File: config.mk
export PLATFORM = ihp-sg13g2
export DESIGN_NAME = usb_rx_decoder
export DESIGN_NICKNAME = d
export VERILOG_FILES = /design/src/rtl/usb_pkg.sv /design/src/rtl/usb_rx_bit_timer.sv /design/src/rtl/usb_rx_decoder.sv
export SDC_FILE = /design/constraint.sdc
export NUM_CORES = 1
export LEC_CHECK = 0
export BUFFER_PORTS_ARGS = -buffer_cell sg13g2_buf_2
export CAP_MARGIN = 20
export CORE_ASPECT_RATIO = 2
export CORE_MARGIN = 20
export CORE_UTILIZATION = 54
export DETAILED_ROUTE_END_ITERATION = 8
export MAX_ROUTING_LAYER = Metal4
export PLACE_DENSITY = 0.78
export SYNTH_ARGS = -nofsm -noshare
export SYNTH_HDL_FRONTEND = slang
export SYNTH_SLANG_ARGS = --single-unit
File: constraint.sdc
create_clock -name clk -period 1.1 [get_ports clk]
set_input_delay 0.22 -clock clk [delete_from_list [all_inputs] [get_ports clk]]
set_output_delay 0.22 -clock clk [all_outputs]
set_load 0.005 [all_outputs]
File: src/rtl/usb_pkg.sv
// Shared types and constants for the full-speed USB receive path.
package usb_pkg;

    // Encoded as {D+, D-} so a synchronized line pair maps onto it bit for bit.
    typedef enum logic [1:0] {
        LS_SE0 = 2'b00,
        LS_K   = 2'b01,
        LS_J   = 2'b10,
        LS_SE1 = 2'b11
    } line_state_t;

    typedef enum logic [2:0] {
        IDLE  = 3'd0,
        SYNC  = 3'd1,
        DATA  = 3'd2,
        EOP   = 3'd3,
        ERROR = 3'd4
    } rx_state_t;

    localparam logic [7:0]  SYNC_PATTERN = 8'h80;
    localparam int unsigned STUFF_LIMIT  = 6;

    // NRZI: an unchanged line state carries a 1.
    function automatic logic nrzi_bit(input line_state_t cur, input line_state_t prev);
        return (cur == prev);
    endfunction

endpackage

File: src/rtl/usb_rx_bit_timer.sv
// Line synchronizer and bit-period timer; sample_en marks mid-bit, re-aligned on every line edge.
module usb_rx_bit_timer
    import usb_pkg::*;
#(
    parameter int unsigned CLKS_PER_BIT = 8
) (
    input  logic        clk,
    input  logic        n_rst,
    input  logic        dplus,
    input  logic        dminus,
    input  logic        resync_en,
    output line_state_t line,
    output line_state_t line_prev,
    output logic        sample_en
);

    localparam int unsigned     CNT_W      = $clog2(CLKS_PER_BIT);
    localparam logic [CNT_W-1:0] CNT_MAX    = CNT_W'(CLKS_PER_BIT - 1);
    localparam logic [CNT_W-1:0] CNT_SAMPLE = CNT_W'(CLKS_PER_BIT / 2 - 1);

    logic [1:0]       dp_sync;
    logic [1:0]       dm_sync;
    logic [CNT_W-1:0] cnt;
    logic [CNT_W-1:0] cnt_next;

    assign line = line_state_t'({dp_sync[1], dm_sync[1]});

    always_ff @(posedge clk or negedge n_rst) begin
        if (!n_rst) begin
            dp_sync <= 2'b00;
            dm_sync <= 2'b00;
        end else begin
            dp_sync <= {dp_sync[0], dplus};
            dm_sync <= {dm_sync[0], dminus};
        end
    end

    always_comb begin
        cnt_next = cnt + 1'b1;
        if (resync_en && (line != line_prev)) begin
            cnt_next = '0;
        end else if (cnt == CNT_MAX) begin
            cnt_next = '0;
        end
    end

    // sample_en is registered off cnt_next so it is high exactly while cnt sits at mid-bit.
    always_ff @(posedge clk or negedge n_rst) begin
        if (!n_rst) begin
            line_prev <= LS_SE0;
            cnt       <= '0;
            sample_en <= 1'b0;
        end else begin
            line_prev <= line;
            cnt       <= cnt_next;
            sample_en <= (cnt_next == CNT_SAMPLE);
        end
    end

endmodule

File: src/rtl/usb_rx_decoder.sv
// Full-speed USB receive front end: SYNC detect, NRZI decode, unstuffing, byte assembly, EOP.
module usb_rx_decoder
    import usb_pkg::*;
#(
    parameter int unsigned CLKS_PER_BIT = 8
) (
    input  logic       clk,
    input  logic       n_rst,
    input  logic       dplus_in,
    input  logic       dminus_in,
    output logic [7:0] rx_data,
    output logic       rx_data_valid,
    output logic       rx_packet_start,
    output logic       rx_packet_done,
    output logic       rx_error,
    output logic       rx_active
);

    localparam int unsigned      CNT_W    = $clog2(CLKS_PER_BIT);
    localparam logic [CNT_W-1:0] J_HOLD   = CNT_W'(CLKS_PER_BIT - 1);
    localparam logic [2:0]       ONES_MAX = 3'(STUFF_LIMIT);

    rx_state_t        state, state_next;
    line_state_t      line, line_prev;
    line_state_t      nrzi_prev, nrzi_prev_next;
    logic             sample_en;
    logic             bit_c;
    logic             byte_done_c;
    logic [7:0]       shift, shift_next;
    logic [2:0]       bit_cnt, bit_cnt_next;
    logic [2:0]       ones_cnt, ones_cnt_next;
    logic             eop_seen, eop_seen_next;
    logic [CNT_W-1:0] j_cnt, j_cnt_next;
    logic [7:0]       data_next;
    logic             valid_next, start_next, done_next, error_next, active_next;

    usb_rx_bit_timer #(.CLKS_PER_BIT(CLKS_PER_BIT)) u_bit_timer (
        .clk       (clk),
        .n_rst     (n_rst),
        .dplus     (dplus_in),
        .dminus    (dminus_in),
        .resync_en (state != ERROR),
        .line      (line),
        .line_prev (line_prev),
        .sample_en (sample_en)
    );

    always_ff @(posedge clk or negedge n_rst) begin
        if (!n_rst) state <= IDLE;
        else        state <= state_next;
    end

    always_comb begin
        state_next     = state;
        nrzi_prev_next = nrzi_prev;
        shift_next     = shift;
        bit_cnt_next   = bit_cnt;
        ones_cnt_next  = ones_cnt;
        eop_seen_next  = eop_seen;
        j_cnt_next     = j_cnt;
        byte_done_c    = 1'b0;
        bit_c          = nrzi_bit(line, nrzi_prev);
        case (state)
            IDLE: begin
                if (line_prev == LS_J && line == LS_K) begin
                    state_next     = SYNC;
                    nrzi_prev_next = LS_J;
                    bit_cnt_next   = '0;
                end
            end
            SYNC: begin
                if (sample_en) begin
                    nrzi_prev_next = line;
                    if (line == LS_SE0 || line == LS_SE1 || bit_c != SYNC_PATTERN[bit_cnt]) begin
                        state_next = ERROR;
                    end else if (bit_cnt == 3'd7) begin
                        state_next    = DATA;
                        bit_cnt_next  = '0;
                        ones_cnt_next = 3'd1;
                        shift_next    = '0;
                    end else begin
                        bit_cnt_next = bit_cnt + 3'd1;
                    end
                end
            end
            DATA: begin
                if (sample_en) begin
                    nrzi_prev_next = line;
                    if (line == LS_SE1) begin
                        state_next = ERROR;
                    end else if (line == LS_SE0) begin
                        state_next    = (bit_cnt == 3'd0) ? EOP : ERROR;
                        eop_seen_next = 1'b0;
                    end else if (ones_cnt == ONES_MAX) begin
                        // Stuffed bit: must be 0, never enters the byte.
                        if (bit_c) state_next = ERROR;
                        ones_cnt_next = '0;
                    end else begin
                        shift_next    = {bit_c, shift[7:1]};
                        ones_cnt_next = bit_c ? ones_cnt + 3'd1 : 3'd0;
                        bit_cnt_next  = bit_cnt + 3'd1;
                        byte_done_c   = (bit_cnt == 3'd7);
                    end
                end
            end
            EOP: begin
                if (sample_en) begin
                    if (line == LS_J)                       state_next = IDLE;
                    else if (line == LS_SE0 && !eop_seen)   eop_seen_next = 1'b1;
                    else                                    state_next = ERROR;
                end
            end
            ERROR: begin
                if (line != LS_J) begin
                    j_cnt_next = '0;
                end else if (j_cnt == J_HOLD) begin
                    state_next = IDLE;
                    j_cnt_next = '0;
                end else begin
                    j_cnt_next = j_cnt + 1'b1;
                end
            end
            default: state_next = IDLE;
        endcase
    end

    always_comb begin
        data_next   = rx_data;
        valid_next  = 1'b0;
        if (byte_done_c) begin
            data_next  = shift_next;
            valid_next = 1'b1;
        end
        start_next  = (state == SYNC) && (state_next == DATA);
        done_next   = (state == EOP) && (state_next == IDLE);
        error_next  = (state != ERROR) && (state_next == ERROR);
        active_next = (state_next == SYNC) || (state_next == DATA) || (state_next == EOP);
    end

    always_ff @(posedge clk or negedge n_rst) begin
        if (!n_rst) begin
            nrzi_prev       <= LS_J;
            shift           <= '0;
            bit_cnt         <= '0;
            ones_cnt        <= '0;
            eop_seen        <= 1'b0;
            j_cnt           <= '0;
            rx_data         <= '0;
            rx_data_valid   <= 1'b0;
            rx_packet_start <= 1'b0;
            rx_packet_done  <= 1'b0;
            rx_error        <= 1'b0;
            rx_active       <= 1'b0;
        end else begin
            nrzi_prev       <= nrzi_prev_next;
            shift           <= shift_next;
            bit_cnt         <= bit_cnt_next;
            ones_cnt        <= ones_cnt_next;
            eop_seen        <= eop_seen_next;
            j_cnt           <= j_cnt_next;
            rx_data         <= data_next;
            rx_data_valid   <= valid_next;
            rx_packet_start <= start_next;
            rx_packet_done  <= done_next;
            rx_error        <= error_next;
            rx_active       <= active_next;
        end
    end

endmodule

## After elaboration in Yosys (flattened, before gate mapping)

Memories as Yosys holds them, arrays and structs flattened.
Index checks and enable logic that the tools add are counted.
W data, S select, Z words.

- Output and inout bits: 13
- Logic and storage cells: 146
- Register bits after elaboration: 46
- Bits of input ports: 4
- Bits in read-only memories: 8
- Memories kept: 1

- Magnitude comparators: 1
- Eq/ne operators: 35
- Multiplexer cells: 63
- Reductions and logical operators: 24
- $add $sub $neg: 4

Memories:

| memory | words | bits a word | read ports | clocked after Yosys merged registers in | write ports | line | source |
|---|---|---|---|---|---|---|---|
| (no name shown) | 8 | 1 | 1 | 0 | 0 | usb_rx_decoder.sv:74 | `if (line == LS_SE0 \|\| line == LS_SE1 \|\| bit_c != SYNC_PATTERN[bit_cnt]) begin` |

Operators by type and width:

| cell | count |
|---|---|
| $mux W3 | 35 |
| $mux W8 | 7 |
| $ne A2 B2 Y1 const B | 10 |
| $eq A3 B3 Y1 const B | 6 |
| $pmux W8 S2 | 1 |
| $eq A3 B2 Y1 const B | 5 |
| $pmux W3 S5 | 1 |
| $reduce_and A7 Y1 | 2 |
| $mux W1 | 13 |
| $add A3 B1 Y3 const B | 4 |
| $logic_not A3 Y1 | 3 |
| $pmux W3 S3 | 1 |
| $ne A2 B1 Y1 const B | 4 |
| $reduce_and A8 Y1 | 1 |
| $eq A2 B2 Y1 const B | 3 |
| $eq A3 B1 Y1 const B | 2 |
| $logic_and A1 B1 Y1 | 6 |
| $pmux W3 S2 | 1 |
| $reduce_bool A2 Y1 | 3 |
| $logic_or A1 B1 Y1 | 4 |
| $lt A3 B4 Y1 const B | 1 |
| $mux W2 | 2 |
| $pmux W2 S2 | 1 |
| $ne A3 B3 Y1 const B | 1 |
| other kinds (10) | 10 |

## Depth between registers and ports, before layout

Gate-level depths: netlist (run 1).

- Word-level depth: 10
- Depth in mapped cells: 7
- Mapped depth without buffers: 5

## Hierarchy

From an unflattened synthesis (run 1), not the netlist that was laid out.

- Cell total of the unflattened synthesis: 227
- Area total of the unflattened synthesis: 4,080.4 µm²

Modules (own cells, without submodules):

| module | seq. area each (µm²) | area each (µm²) | cells each | instances |
|---|---|---|---|---|
| usb_rx_decoder | 1,714.6 | 3,441.8 | 203 | 1 |
| usb_rx_bit_timer | 489.9 | 638.7 | 24 | 1 |

## Worst setup path after synthesis (run 1)

Ideal clock, no wire load.

- Path type: register to register
- Start point: register u_bit_timer.dp_sync[1]
- End point: register shift[0]
- Slack: -0.121 ns
- Data required time: 0.969 ns
- Data arrival time: 1.091 ns
- Cell stages (with the launch flop): 7
- Setup time: 0.131 ns
- Period minus slack after synthesis: 1.221 ns
- Buffers on the path: 1
- Cell sequence: dfrbpq_1 > buf_16 > xnor2_1 > a221oi_1 > nor4_2 > a21oi_2 > o21ai_1

- Word-level cells in the longest chain between the ends: 6
- Elaborated cells on any way between the ends: 12
- Those cells by class: 3 x eq/ne; 6 x mux; 3 x reduce/logical

RTL lines:

| what | line | source |
|---|---|---|
| from (decl) | usb_rx_bit_timer.sv:21 | `logic [1:0] dp_sync;` |
| from (signal assigned) | usb_rx_bit_timer.sv:33 | `dp_sync <= {dp_sync[0], dplus};` |
| $eq A2 B2 Y1, or another cell as far along | usb_pkg.sv:25 | `return (cur == prev);` |
| $ne A1 B1 Y1 or $logic_or A1 B1 Y1 (tied branches) | usb_rx_decoder.sv:74 |  |
| $logic_or A1 B1 Y1 | usb_rx_decoder.sv:74 |  |
| $mux W8 | usb_rx_decoder.sv:74 |  |
| $mux W8 | usb_rx_decoder.sv:72 | `if (sample_en) begin` |
| $pmux W8 S2 (*) | usb_rx_decoder.sv:63 | `case (state)` |
| via shift_next[0] | usb_rx_decoder.sv:29 | `logic [7:0] shift, shift_next;` |
| to (signal assigned) | usb_rx_decoder.sv:156 | `shift <= shift_next;` |
| to (decl) | usb_rx_decoder.sv:29 |  |

The timed path passes the listed nets; every way through them passes the cells marked *.
A chain may end at the register's enable or synchronous reset.

## Worst setup path after layout (run 1)

- Start point: register u_bit_timer.dm_sync[1]
- End point: register rx_data[3]

- Word-level cells in the longest chain between the ends: 6
- Elaborated cells on any way between the ends: 16
- Those cells by class: 3 x eq/ne; 10 x mux; 3 x reduce/logical

RTL lines:

| what | line | source |
|---|---|---|
| from (decl) | usb_rx_bit_timer.sv:22 | `logic [1:0] dm_sync;` |
| from (signal assigned) | usb_rx_bit_timer.sv:34 | `dm_sync <= {dm_sync[0], dminus};` |
| $eq A2 B2 Y1, or another cell as far along | usb_pkg.sv:25 |  |
| $ne A1 B1 Y1 or $logic_or A1 B1 Y1 (tied branches) | usb_rx_decoder.sv:74 |  |
| $logic_or A1 B1 Y1 | usb_rx_decoder.sv:74 |  |
| $mux W8 | usb_rx_decoder.sv:74 |  |
| $mux W8 | usb_rx_decoder.sv:72 |  |
| $pmux W8 S2 | usb_rx_decoder.sv:63 |  |
| to (signal assigned) | usb_rx_decoder.sv:161 | `rx_data <= data_next;` |
| to (decl) | usb_rx_decoder.sv:11 | `output logic [7:0] rx_data,` |

Several ways; a longest one is shown, not always the timed one.

==> impl_metrics.py, run 1 <==
metrics = {
    "die": {
        "initial_core_util_pct": 56.7,
        "rows": 32,
        "die_w_um": 103,
        "die_area_mm2": 0.0171,
        "core_mm2": 0.00755,
        "ios": 17,
        "die_y_um": 166,
        "tap_cells": 0,
    },
    "global_route": {
        "grt_pass1_vias": 2005,
        "grt_overflow": 0,
        "grtUsageTotal_pct": 9.13,
        "antenna_found_initial": 0,
        "grt_max_degree": 9,
        "grt_pass1_wl_mm": 12.4,
    },
    "critical_path": {
        "cp_top_family": "simple AND/OR/NAND/NOR gates",
        "crit_buf_inv": 2,
        "required_ps": 1200,
        "crit_path_frequent_cell": "nor4_2",
        "start_kind": "flip-flop",
        "rrSetupSlack_ps": -100,
        "critPathArrivalTime_ps": 1310,
        "worst_r2r_path_depth": 7,
        "worstReg2RegStart": "u_bit_timer.dm_sync[1]",
        "r2r_end": "rx_data[3]",
        "critPathMaxStageDelay_ps": 220,
        "cp_max_fo": 8,
        "crit_path_top_delay_cell": "dfrbpq_2",
        "crit_path_cell_trace": "buf_2, xor2_1, nor4_2, nor4_2, buf_8, a21oi_2, a21oi_1",
        "crit_type": "reg2reg",
        "cp-end-kind": "flip-flop",
    },
    "placed_design": {
        "place_congestion": 0.578,
        "dpl_cell_area_mm2": 0.00480,
        "io_buffers": 16,
        "pre_cts_ws_ps": -58.2,
        "place_hpwl_mm": 5.98,
    },
    "routing": {
        "maxUsedRoutingLayer": "Metal4",
        "route.metal3.wl_mm": 2.59,
        "wl_metal2_mm": 4.71,
        "ant_nets": 0,
        "via_count": 2176,
        "drtIter0Drc": 158,
        "wirelength_mm": 8.08,
        "drc": 0,
        "via_per_inst": 6.25,
        "firstDrtPassIters": 4,
        "metal4WireLength_um": 784,
        "wl_per_cell_um": 23.2,
    },
    "outcome": {
        "status": "finished with violations",
        "failed_checks": "setup timing",
    },
    "power": {
        "finalPower_mw": 4.15,
        "p_leak_nw": 168,
        "powerDensity_mw_per_mm2": 779,
        "peakVddDrop_mv": 6.27,
    },
    "sta": {
        "drv_slew": 0,
        "period_minus_slack_ps": 1200,
        "fin_tns_setup_ps": -1560,
        "layout_setup_ws_ps": -105,
        "grt_setup_unrepaired": "true",
        "fin_crit_sh_pct": 110,
        "setup_viol": 24,
        "worst_slew_pin_slew_ps": 259,
        "hold_viol": 0,
        "drv_fanout": 0,
        "fmax_mhz": 830,
        "finalClockSkew_ps": 5.03,
        "relSlewSlack_pct": 89.7,
    },
    "min_path": {
        "min_path_cells": 1,
        "hold_path.class": "in2reg",
        "min_to": "u_bit_timer.dm_sync[0]",
        "min_from": "dminus_in",
    },
    "clocking": {
        "cts_sinks": 46,
        "clkLatencyLatePin_ps": 230,
        "clock_path_buffers": 2,
        "cts-root-buf": "buf_4",
        "numCtsBuffers": 9,
        "cts_tree": "done",
        "clk_pin_slew_ps": 40,
        "hold_buffers": 0,
        "cts_max_level": 3,
    },
    "synthesis": {
        "synth_top_area_share_pct": 52.6,
        "ys_seq_area_share_pct": 52.6,
        "syn_area_per_cell_um2": 17.3,
        "synth_common_cells": "dfrbpq_1, o21ai_1, nor2_1",
        "synthTopCellsByArea": "dfrbpq_1, o21ai_1, a21oi_1",
        "synth_cell_types": 32,
        "yosys.area.top_type": "dfrbpq_1",
        "ys_warn_count": 1,
        "netlist_area_mm2": 0.00428,
        "syn_inst": 248,
        "synth.most_common_cell": "dfrbpq_1",
        "syn-num-nets": 252,
        "ys.flop_type": "dfrbpq_1",
        "ys_ff_latch": 46,
    },
    "layout": {
        "antenna_cells": 0,
        "design_area_mm2": 0.00532,
        "drive_gt1_share_pct": 24.7,
        "nets": 347,
        "area_growth_pct": 24.3,
        "utilization_pct": 70.5,
    },
    "flow_run": {
        "drv_cap": 0,
    },
}
[metal layers]
layer,global-route usage (%),vias up
Metal1,-,1105
Metal2,19.7,961
Metal3,7.41,110
Metal4,0.811,0
Metal5,-,-
[sequential cells by signal (all words and copies together), names as in the netlist, 3 cells and up]
| register | count |
|---|---|
| shift | 8 |
| state | 3 |
| j_cnt | 3 |
| rx_data | 8 |
| ones_cnt | 3 |
| u_bit_timer.cnt | 3 |
| bit_cnt | 3 |
[where the power goes]
group / total (mW) / switching [mW] / internal (mW)
Clock: 0.708 / 0.352 / 0.357
Combinational: 0.942 / 0.532 / 0.410
Sequential: 2.50 / 0.0727 / 2.42
Total: 4.15 / 0.957 / 3.19
[how the worst max path moves through the flow]
stage	from	to	slack [ps]	depth (start not counted)
final	u_bit_timer.dm_sync[1]	rx_data[3]	-100	7
after global routing	u_bit_timer.dp_sync[1]	rx_data[3]	-170	6
after CTS	u_bit_timer.dm_sync[1]	bit_cnt[2]	-40	7
after detailed placement	u_bit_timer.dm_sync[1]	rx_data[3]	-60	6
after global placement	u_bit_timer.dp_sync[1]	ones_cnt[1]	-6	6
after floorplan	u_bit_timer.dm_sync[1]	shift[0]	-90	6
[cell type report]
cell class / instances / area, um^2
Clock buffer: 14 / 167
Clock inverter: 2 / 10.9
Fill cell: 358 / 2230
Inverter: 16 / 87.1
Multi-Input combinational cell: 178 / 1950
Sequential cell: 46 / 2260
Timing Repair Buffer: 92 / 842
[logic make-up (layout without fill, tap and decap cells)]
logic type | Yosys count | count (layout) | share of synthesized area, %
AO/OA/AOI/OAI | 53 | 53 | 12.4
XOR/XNOR | 11 | 11 | 3.73
buffers and inverters | 24 | 124 | 5.51
flip-flops | 46 | 46 | 52.6
multiplexers | 5 | 5 | 2.12
AND/OR/NAND/NOR | 109 | 109 | 23.6
[placed cells by master, fill, tap and decap left out, types with 3 or more instances in the layout]
| master | n |
|---|---|
| a21o_1 | 7 |
| a21oi_1 | 9 |
| a21oi_2 | 11 |
| a221oi_1 | 3 |
| and2_1 | 3 |
| buf_1 | 58 |
| buf_2 | 30 |
| buf_4 | 12 |
| buf_8 | 6 |
| dfrbpq_1 | 40 |
| dfrbpq_2 | 6 |
| inv_1 | 18 |
| mux2_1 | 5 |
| nand2_1 | 19 |
| nand2b_1 | 5 |
| nand3_1 | 13 |
| nand3b_1 | 5 |
| nand4_1 | 8 |
| nor2_1 | 15 |
| nor2_2 | 6 |
| nor2b_1 | 4 |
| nor3_1 | 5 |
| nor4_1 | 3 |
| nor4_2 | 6 |
| o21ai_1 | 22 |
| or3_1 | 3 |
| xnor2_1 | 7 |
| xor2_1 | 4 |
[what timing repair did]
item                       CTS  global route
setup endpoints to repair   23            31
setup buffers                9            11
gates resized for setup     13            26
pin swaps                   12            28
[stage by stage]
step	cells	hold slack, ps
CTS	339	62.6
finish	348	74.3
floorplan	248	184
global route	348	42.8
detailed placement	314	188
global placement	314	184
Note: power is estimated with default switching activity, not from simulation.
==> run 2: changes to the inputs <==
- CORE_UTILIZATION: 54 -> 45
- PLACE_DENSITY: 0.78 -> unset
- clock period: 1.1 -> 1.4 ns (I/O delays scaled with it)
==> run 2 against run 1 <==
Core utilization is 20 points lower; flip-flop and latch count stayed put; sequential share of layout area is 6.3 points higher; worst setup slack better by 210 ps; highest routed layer unchanged; worst hold slack better by 61 ps; fmax is 7.0% lower; power is 28% lower; critical path depth is 1 lower; the flow now finishes without violations; largest cell class unchanged; critical endpoint is now bit_cnt[0]; cell count is 16% lower; design area is 13% lower; count of clock-buffer cells in the layout is 5 lower; clock skew is 3.0 ps higher.
==> impl_metrics.py, run 2 (synthesized netlist as in run 1, its figures left out) <==
metrics = {
    "routing": {
        "drc": 0,
        "ant_nets": 0,
        "wl_per_cell_um": 26.1,
        "via_per_inst": 6.67,
        "wirelength_mm": 7.58,
        "metal4WireLength_um": 551,
        "drtIter0Drc": 119,
        "firstDrtPassIters": 4,
        "via_count": 1942,
        "wl_metal2_mm": 4.61,
        "route.metal3.wl_mm": 2.42,
    },
    "global_route": {
        "grt_overflow": 0,
        "grt_max_degree": 9,
        "grt_pass1_vias": 1883,
        "grtUsageTotal_pct": 8.30,
        "grt_pass1_wl_mm": 12.1,
        "antenna_found_initial": 0,
    },
    "critical_path": {
        "required_ps": 1490,
        "crit_path_top_delay_cell": "dfrbpq_1",
        "crit_path_cell_trace": "buf_1, nand2b_1, nor4_1, or3_1, a21o_1, nand4_1",
        "start_kind": "flip-flop",
        "cp-end-kind": "flip-flop",
        "worstReg2RegStart": "u_bit_timer.dp_sync[1]",
        "cp_max_fo": 8,
        "critPathMaxStageDelay_ps": 230,
        "critPathArrivalTime_ps": 1390,
        "crit_buf_inv": 1,
        "cp-startpoint": "u_bit_timer.dp_sync[1]",
        "cp_top_family": "simple AND/OR/NAND/NOR gates",
        "crit_type": "reg2reg",
    },
    "layout": {
        "reg.largest.list": "rx_data (8), shift (8)",
        "nets": 295,
        "final_cell_mix": "dfrbpq_1, o21ai_1, buf_2",
        "utilization_pct": 50.8,
        "final_common_cell": "dfrbpq_1",
        "antenna_cells": 0,
        "area_growth_pct": 7.84,
        "drive_gt1_share_pct": 13.1,
    },
    "outcome": {
        "status": "finished, final reports clean",
    },
    "die": {
        "ios": 17,
        "initial_core_util_pct": 47.1,
        "core_mm2": 0.00908,
        "rows": 35,
        "tap_cells": 0,
        "die_y_um": 178,
        "die_w_um": 109,
        "die_area_mm2": 0.0194,
    },
    "sta": {
        "hold_viol": 0,
        "relSlewSlack_pct": 86.7,
        "grt_setup_unrepaired": "false",
        "setup_viol": 0,
        "fmax_mhz": 772,
        "period_minus_slack_ps": 1300,
        "finalClockSkew_ps": 8.03,
        "fin_crit_sh_pct": 92.5,
        "worst_slew_pin_slew_ps": 334,
        "fin_tns_setup_ps": 0,
        "drv_fanout": 0,
        "drv_slew": 0,
    },
    "clocking": {
        "cts_sinks": 46,
        "numCtsBuffers": 9,
        "cts_tree": "done",
        "cts_max_level": 3,
        "clock_path_buffers": 2,
        "cts-root-buf": "buf_4",
        "clk_pin_slew_ps": 40,
        "cts_setup_buffers": 0,
        "clkLatencyLatePin_ps": 230,
    },
    "power": {
        "finalPower_mw": 3.00,
        "peakVddDrop_mv": 4.83,
        "powerDensity_mw_per_mm2": 650,
        "p_leak_nw": 295,
    },
    "min_path": {
        "min_from": "dplus_in",
        "hold_path.class": "in2reg",
    },
    "placed_design": {
        "place_hpwl_mm": 6.05,
        "io_buffers": 16,
        "place_congestion": 0.604,
    },
    "flow_run": {
        "drv_cap": 0,
    },
}
run 2: cell type report:
| class | instances | area [um^2] |
|---|---|---|
| multi-input cells | 178 | 1800 |
| fillers | 536 | 4470 |
| clock buffers | 9 | 131 |
| repair buffers | 40 | 337 |
| inverters | 16 | 87.1 |
| flip-flops and latches | 46 | 2250 |
| clock inverters | 2 | 10.9 |
run 2: path summary, 6_finish.rpt:
check / cells past startpoint / slack (ps) / to
setup / recovery: 6 / 100 / bit_cnt[0]
hold / removal: 1 / 140 / u_bit_timer.dp_sync[0]
setup reg to reg: 6 / 100 / bit_cnt[0]
hold reg to reg: 0 / 200 / u_bit_timer.dm_sync[1]
max in group asynchronous: 3 / 700 / state[2]
min in group asynchronous: 1 / 330 / rx_data[3]
run 2: metal layers:
| layer | up-vias | share of wire, % | track usage [%] |
|---|---|---|---|
| Metal5 | - | 0 | - |
| Metal4 | 0 | 7.3 | 0.791 |
| Metal3 | 76 | 32 | 6.34 |
| Metal2 | 874 | 61 | 18.5 |
| Metal1 | 992 | - | - |
run 2: what timing repair did:
item                                    in CTS  in global routing
hold buffers                                 0                  0
endpoints found under the setup margin       0                  5
resized for setup                            0                  2
run 2: power breakdown:
group	internal, mW	switching [mW]	total [mW]
Sequential	1.90	0.0771	1.97
Clock	0.240	0.269	0.509
Combinational	0.205	0.312	0.517
Total	2.34	0.658	3.00
run 2: through the flow:
| stage | cell area, um^2 | hold slack [ps] | worst slack (ps) | cells |
|---|---|---|---|---|
| final | 4620 | 136 | 105 | 291 |
| after global routing | 4620 | 102 | 15.3 | 291 |
| after CTS | 4610 | 120 | 21.3 | 291 |
| after detailed placement | 4470 | 184 | 40.3 | 280 |
| after global placement | 4470 | 184 | 48.4 | 280 |
| after floorplan | 4280 | 184 | 179 | 248 |
run 2: worst register-to-register path, stage delays in order, from the launching register on:
cell	delay, ps
dfrbpq_1	230
buf_1	170
nand2b_1	150
nor4_1	180
or3_1	200
a21o_1	140
nand4_1	90
==> run 3: changes to the inputs <==
- CTS_BUF_LIST: unset -> sg13g2_buf_16
- PLACE_DENSITY: unset -> 0.68
==> run 3 against run 2 <==
Power increased by 27%; non-clock buffer count increased by 8; clock skew increased by 2.3 ps; sequential share of layout area decreased by 3.3 points; clock power increased to 2.6 times the previous value; worst hold slack improved by 55 ps; flip-flop and latch count unchanged; critical endpoint is now nrzi_prev[1]; largest power group unchanged.
==> impl_metrics.py, run 3 (synthesized netlist as in run 1, its figures left out) <==
metrics = {
    "outcome": {
        "status": "finished, final reports clean",
    },
    "clocking": {
        "hold_buffers": 0,
        "cts_max_level": 3,
        "numCtsBuffers": 9,
        "cts-root-buf": "buf_16",
        "clock_path_buffers": 2,
        "clk_pin_slew_ps": 20,
        "clkLatencyLatePin_ps": 170,
        "cts_tree": "done",
        "cts_sinks": 46,
    },
    "layout": {
        "regArea_mm2": 0.00225,
        "multi_input_area_mm2": 0.00179,
        "fillers": 512,
        "antenna_cells": 0,
        "reg.largest.list": "rx_data (8), shift (8)",
        "final_cell_mix": "dfrbpq_1, buf_1, o21ai_1",
        "utilization_pct": 54.5,
        "final_common_cell": "dfrbpq_1",
        "drive_gt1_share_pct": 10.7,
        "area_growth_pct": 15.6,
        "nets": 303,
    },
    "sta": {
        "relSlewSlack_pct": 87.0,
        "finalClockSkew_ps": 10.3,
        "drv_slew": 0,
        "fmax_mhz": 776,
        "grt_setup_unrepaired": "true",
        "fin_crit_sh_pct": 92.0,
        "layout_setup_ws_ps": 112,
        "setup_viol": 0,
        "drv_fanout": 0,
        "period_minus_slack_ps": 1290,
        "worst_slew_pin_slew_ps": 326,
        "hold_viol": 0,
    },
    "routing": {
        "drc": 0,
        "route.metal3.wl_mm": 2.44,
        "firstDrtPassIters": 4,
        "drtIter0Drc": 113,
        "wl_per_cell_um": 24.1,
        "via_count": 1946,
        "metal4WireLength_um": 366,
        "wl_metal2_mm": 4.39,
        "ant_nets": 0,
        "via_per_inst": 6.51,
        "wirelength_mm": 7.20,
    },
    "die": {
        "die_y_um": 178,
        "tap_cells": 0,
        "ios": 17,
        "core_mm2": 0.00908,
        "die_w_um": 109,
        "initial_core_util_pct": 47.1,
        "rows": 35,
        "die_area_mm2": 0.0194,
    },
    "critical_path": {
        "rrSetupSlack_ps": 110,
        "required_ps": 1440,
        "critPathArrivalTime_ps": 1330,
        "cp-startpoint": "u_bit_timer.dp_sync[1]",
        "worstReg2RegStart": "u_bit_timer.dp_sync[1]",
        "cp-end-kind": "flip-flop",
        "worst_r2r_path_depth": 6,
        "r2r_end": "nrzi_prev[1]",
        "cp_max_fo": 8,
        "crit_type": "reg2reg",
        "start_kind": "flip-flop",
    },
    "placed_design": {
        "place_hpwl_mm": 5.70,
        "pre_cts_ws_ps": 66.2,
        "place_congestion": 0.596,
        "io_buffers": 16,
    },
    "min_path": {
        "min_to": "u_bit_timer.dm_sync[1]",
        "min_path_cells": 0,
        "min_from": "u_bit_timer.dm_sync[0]",
        "hold_path.class": "reg2reg",
    },
    "global_route": {
        "antenna_found_initial": 0,
        "grtUsageTotal_pct": 7.93,
        "grt_pass1_wl_mm": 12.0,
        "grt_overflow": 0,
        "grt_pass1_vias": 1910,
        "grt_max_degree": 9,
    },
    "power": {
        "peakVddDrop_mv": 9.66,
        "p_leak_nw": 286,
        "finalPower_mw": 3.82,
        "powerDensity_mw_per_mm2": 771,
    },
    "flow_run": {
        "drv_cap": 0,
    },
}
==> run 3: what timing repair did <==
item,4_1_cts,5_1_grt
setup buffers,0,1
endpoints found under the setup margin,0,4
hold endpoints to repair,0,0
resized for setup,0,1
==> run 3: layout make-up <==
cell class	instances	area share [%]
inverter	16	1.76
timing repair buffer	48	8.00
multi-input combinational	178	36.2
clock inverter	2	0.220
sequential	46	45.6
clock buffer	9	8.25
==> run 3: critical path, stage by stage (launching register included) <==
cell and delay (ps):
dfrbpq_1 220, buf_1 170, nand2b_1 150, or3_1 180, a21o_1 110, a21oi_1 140, mux2_1 200
==> run 3: how the worst max path moves through the flow <==
stage | cells past startpoint | to
6_report | 6 | nrzi_prev[1]
5_1_grt | 4 | u_bit_timer.sample_en
4_1_cts | 6 | nrzi_prev[1]
3_5_place_dp | 6 | nrzi_prev[1]
3_3_place_gp | 7 | bit_cnt[1]
2_1_floorplan | 6 | shift[0]
==> run 3: metal layers <==
layer,vias up,share of wire [%],GRT usage (%)
Metal1,1008,-,-
Metal2,886,61,17.5
Metal3,52,34,6.50
Metal4,0,5.1,0.357
Metal5,-,0,-
==> run 3: per-stage QoR <==
stage	std cells	hold WS, ps	instance area (um^2)	setup TNS [ps]
after floorplan	248	184	4280	0
after global placement	287	184	4520	0
after detailed placement	287	184	4520	0
after CTS	298	190	4940	0
after global routing	299	193	4950	-5.07
final	299	190	4950	0
==> run 3: power breakdown <==
part / switching, mW / internal [mW]
combinational: 0.303 / 0.210
clock: 0.381 / 0.936
sequential: 0.0795 / 1.91
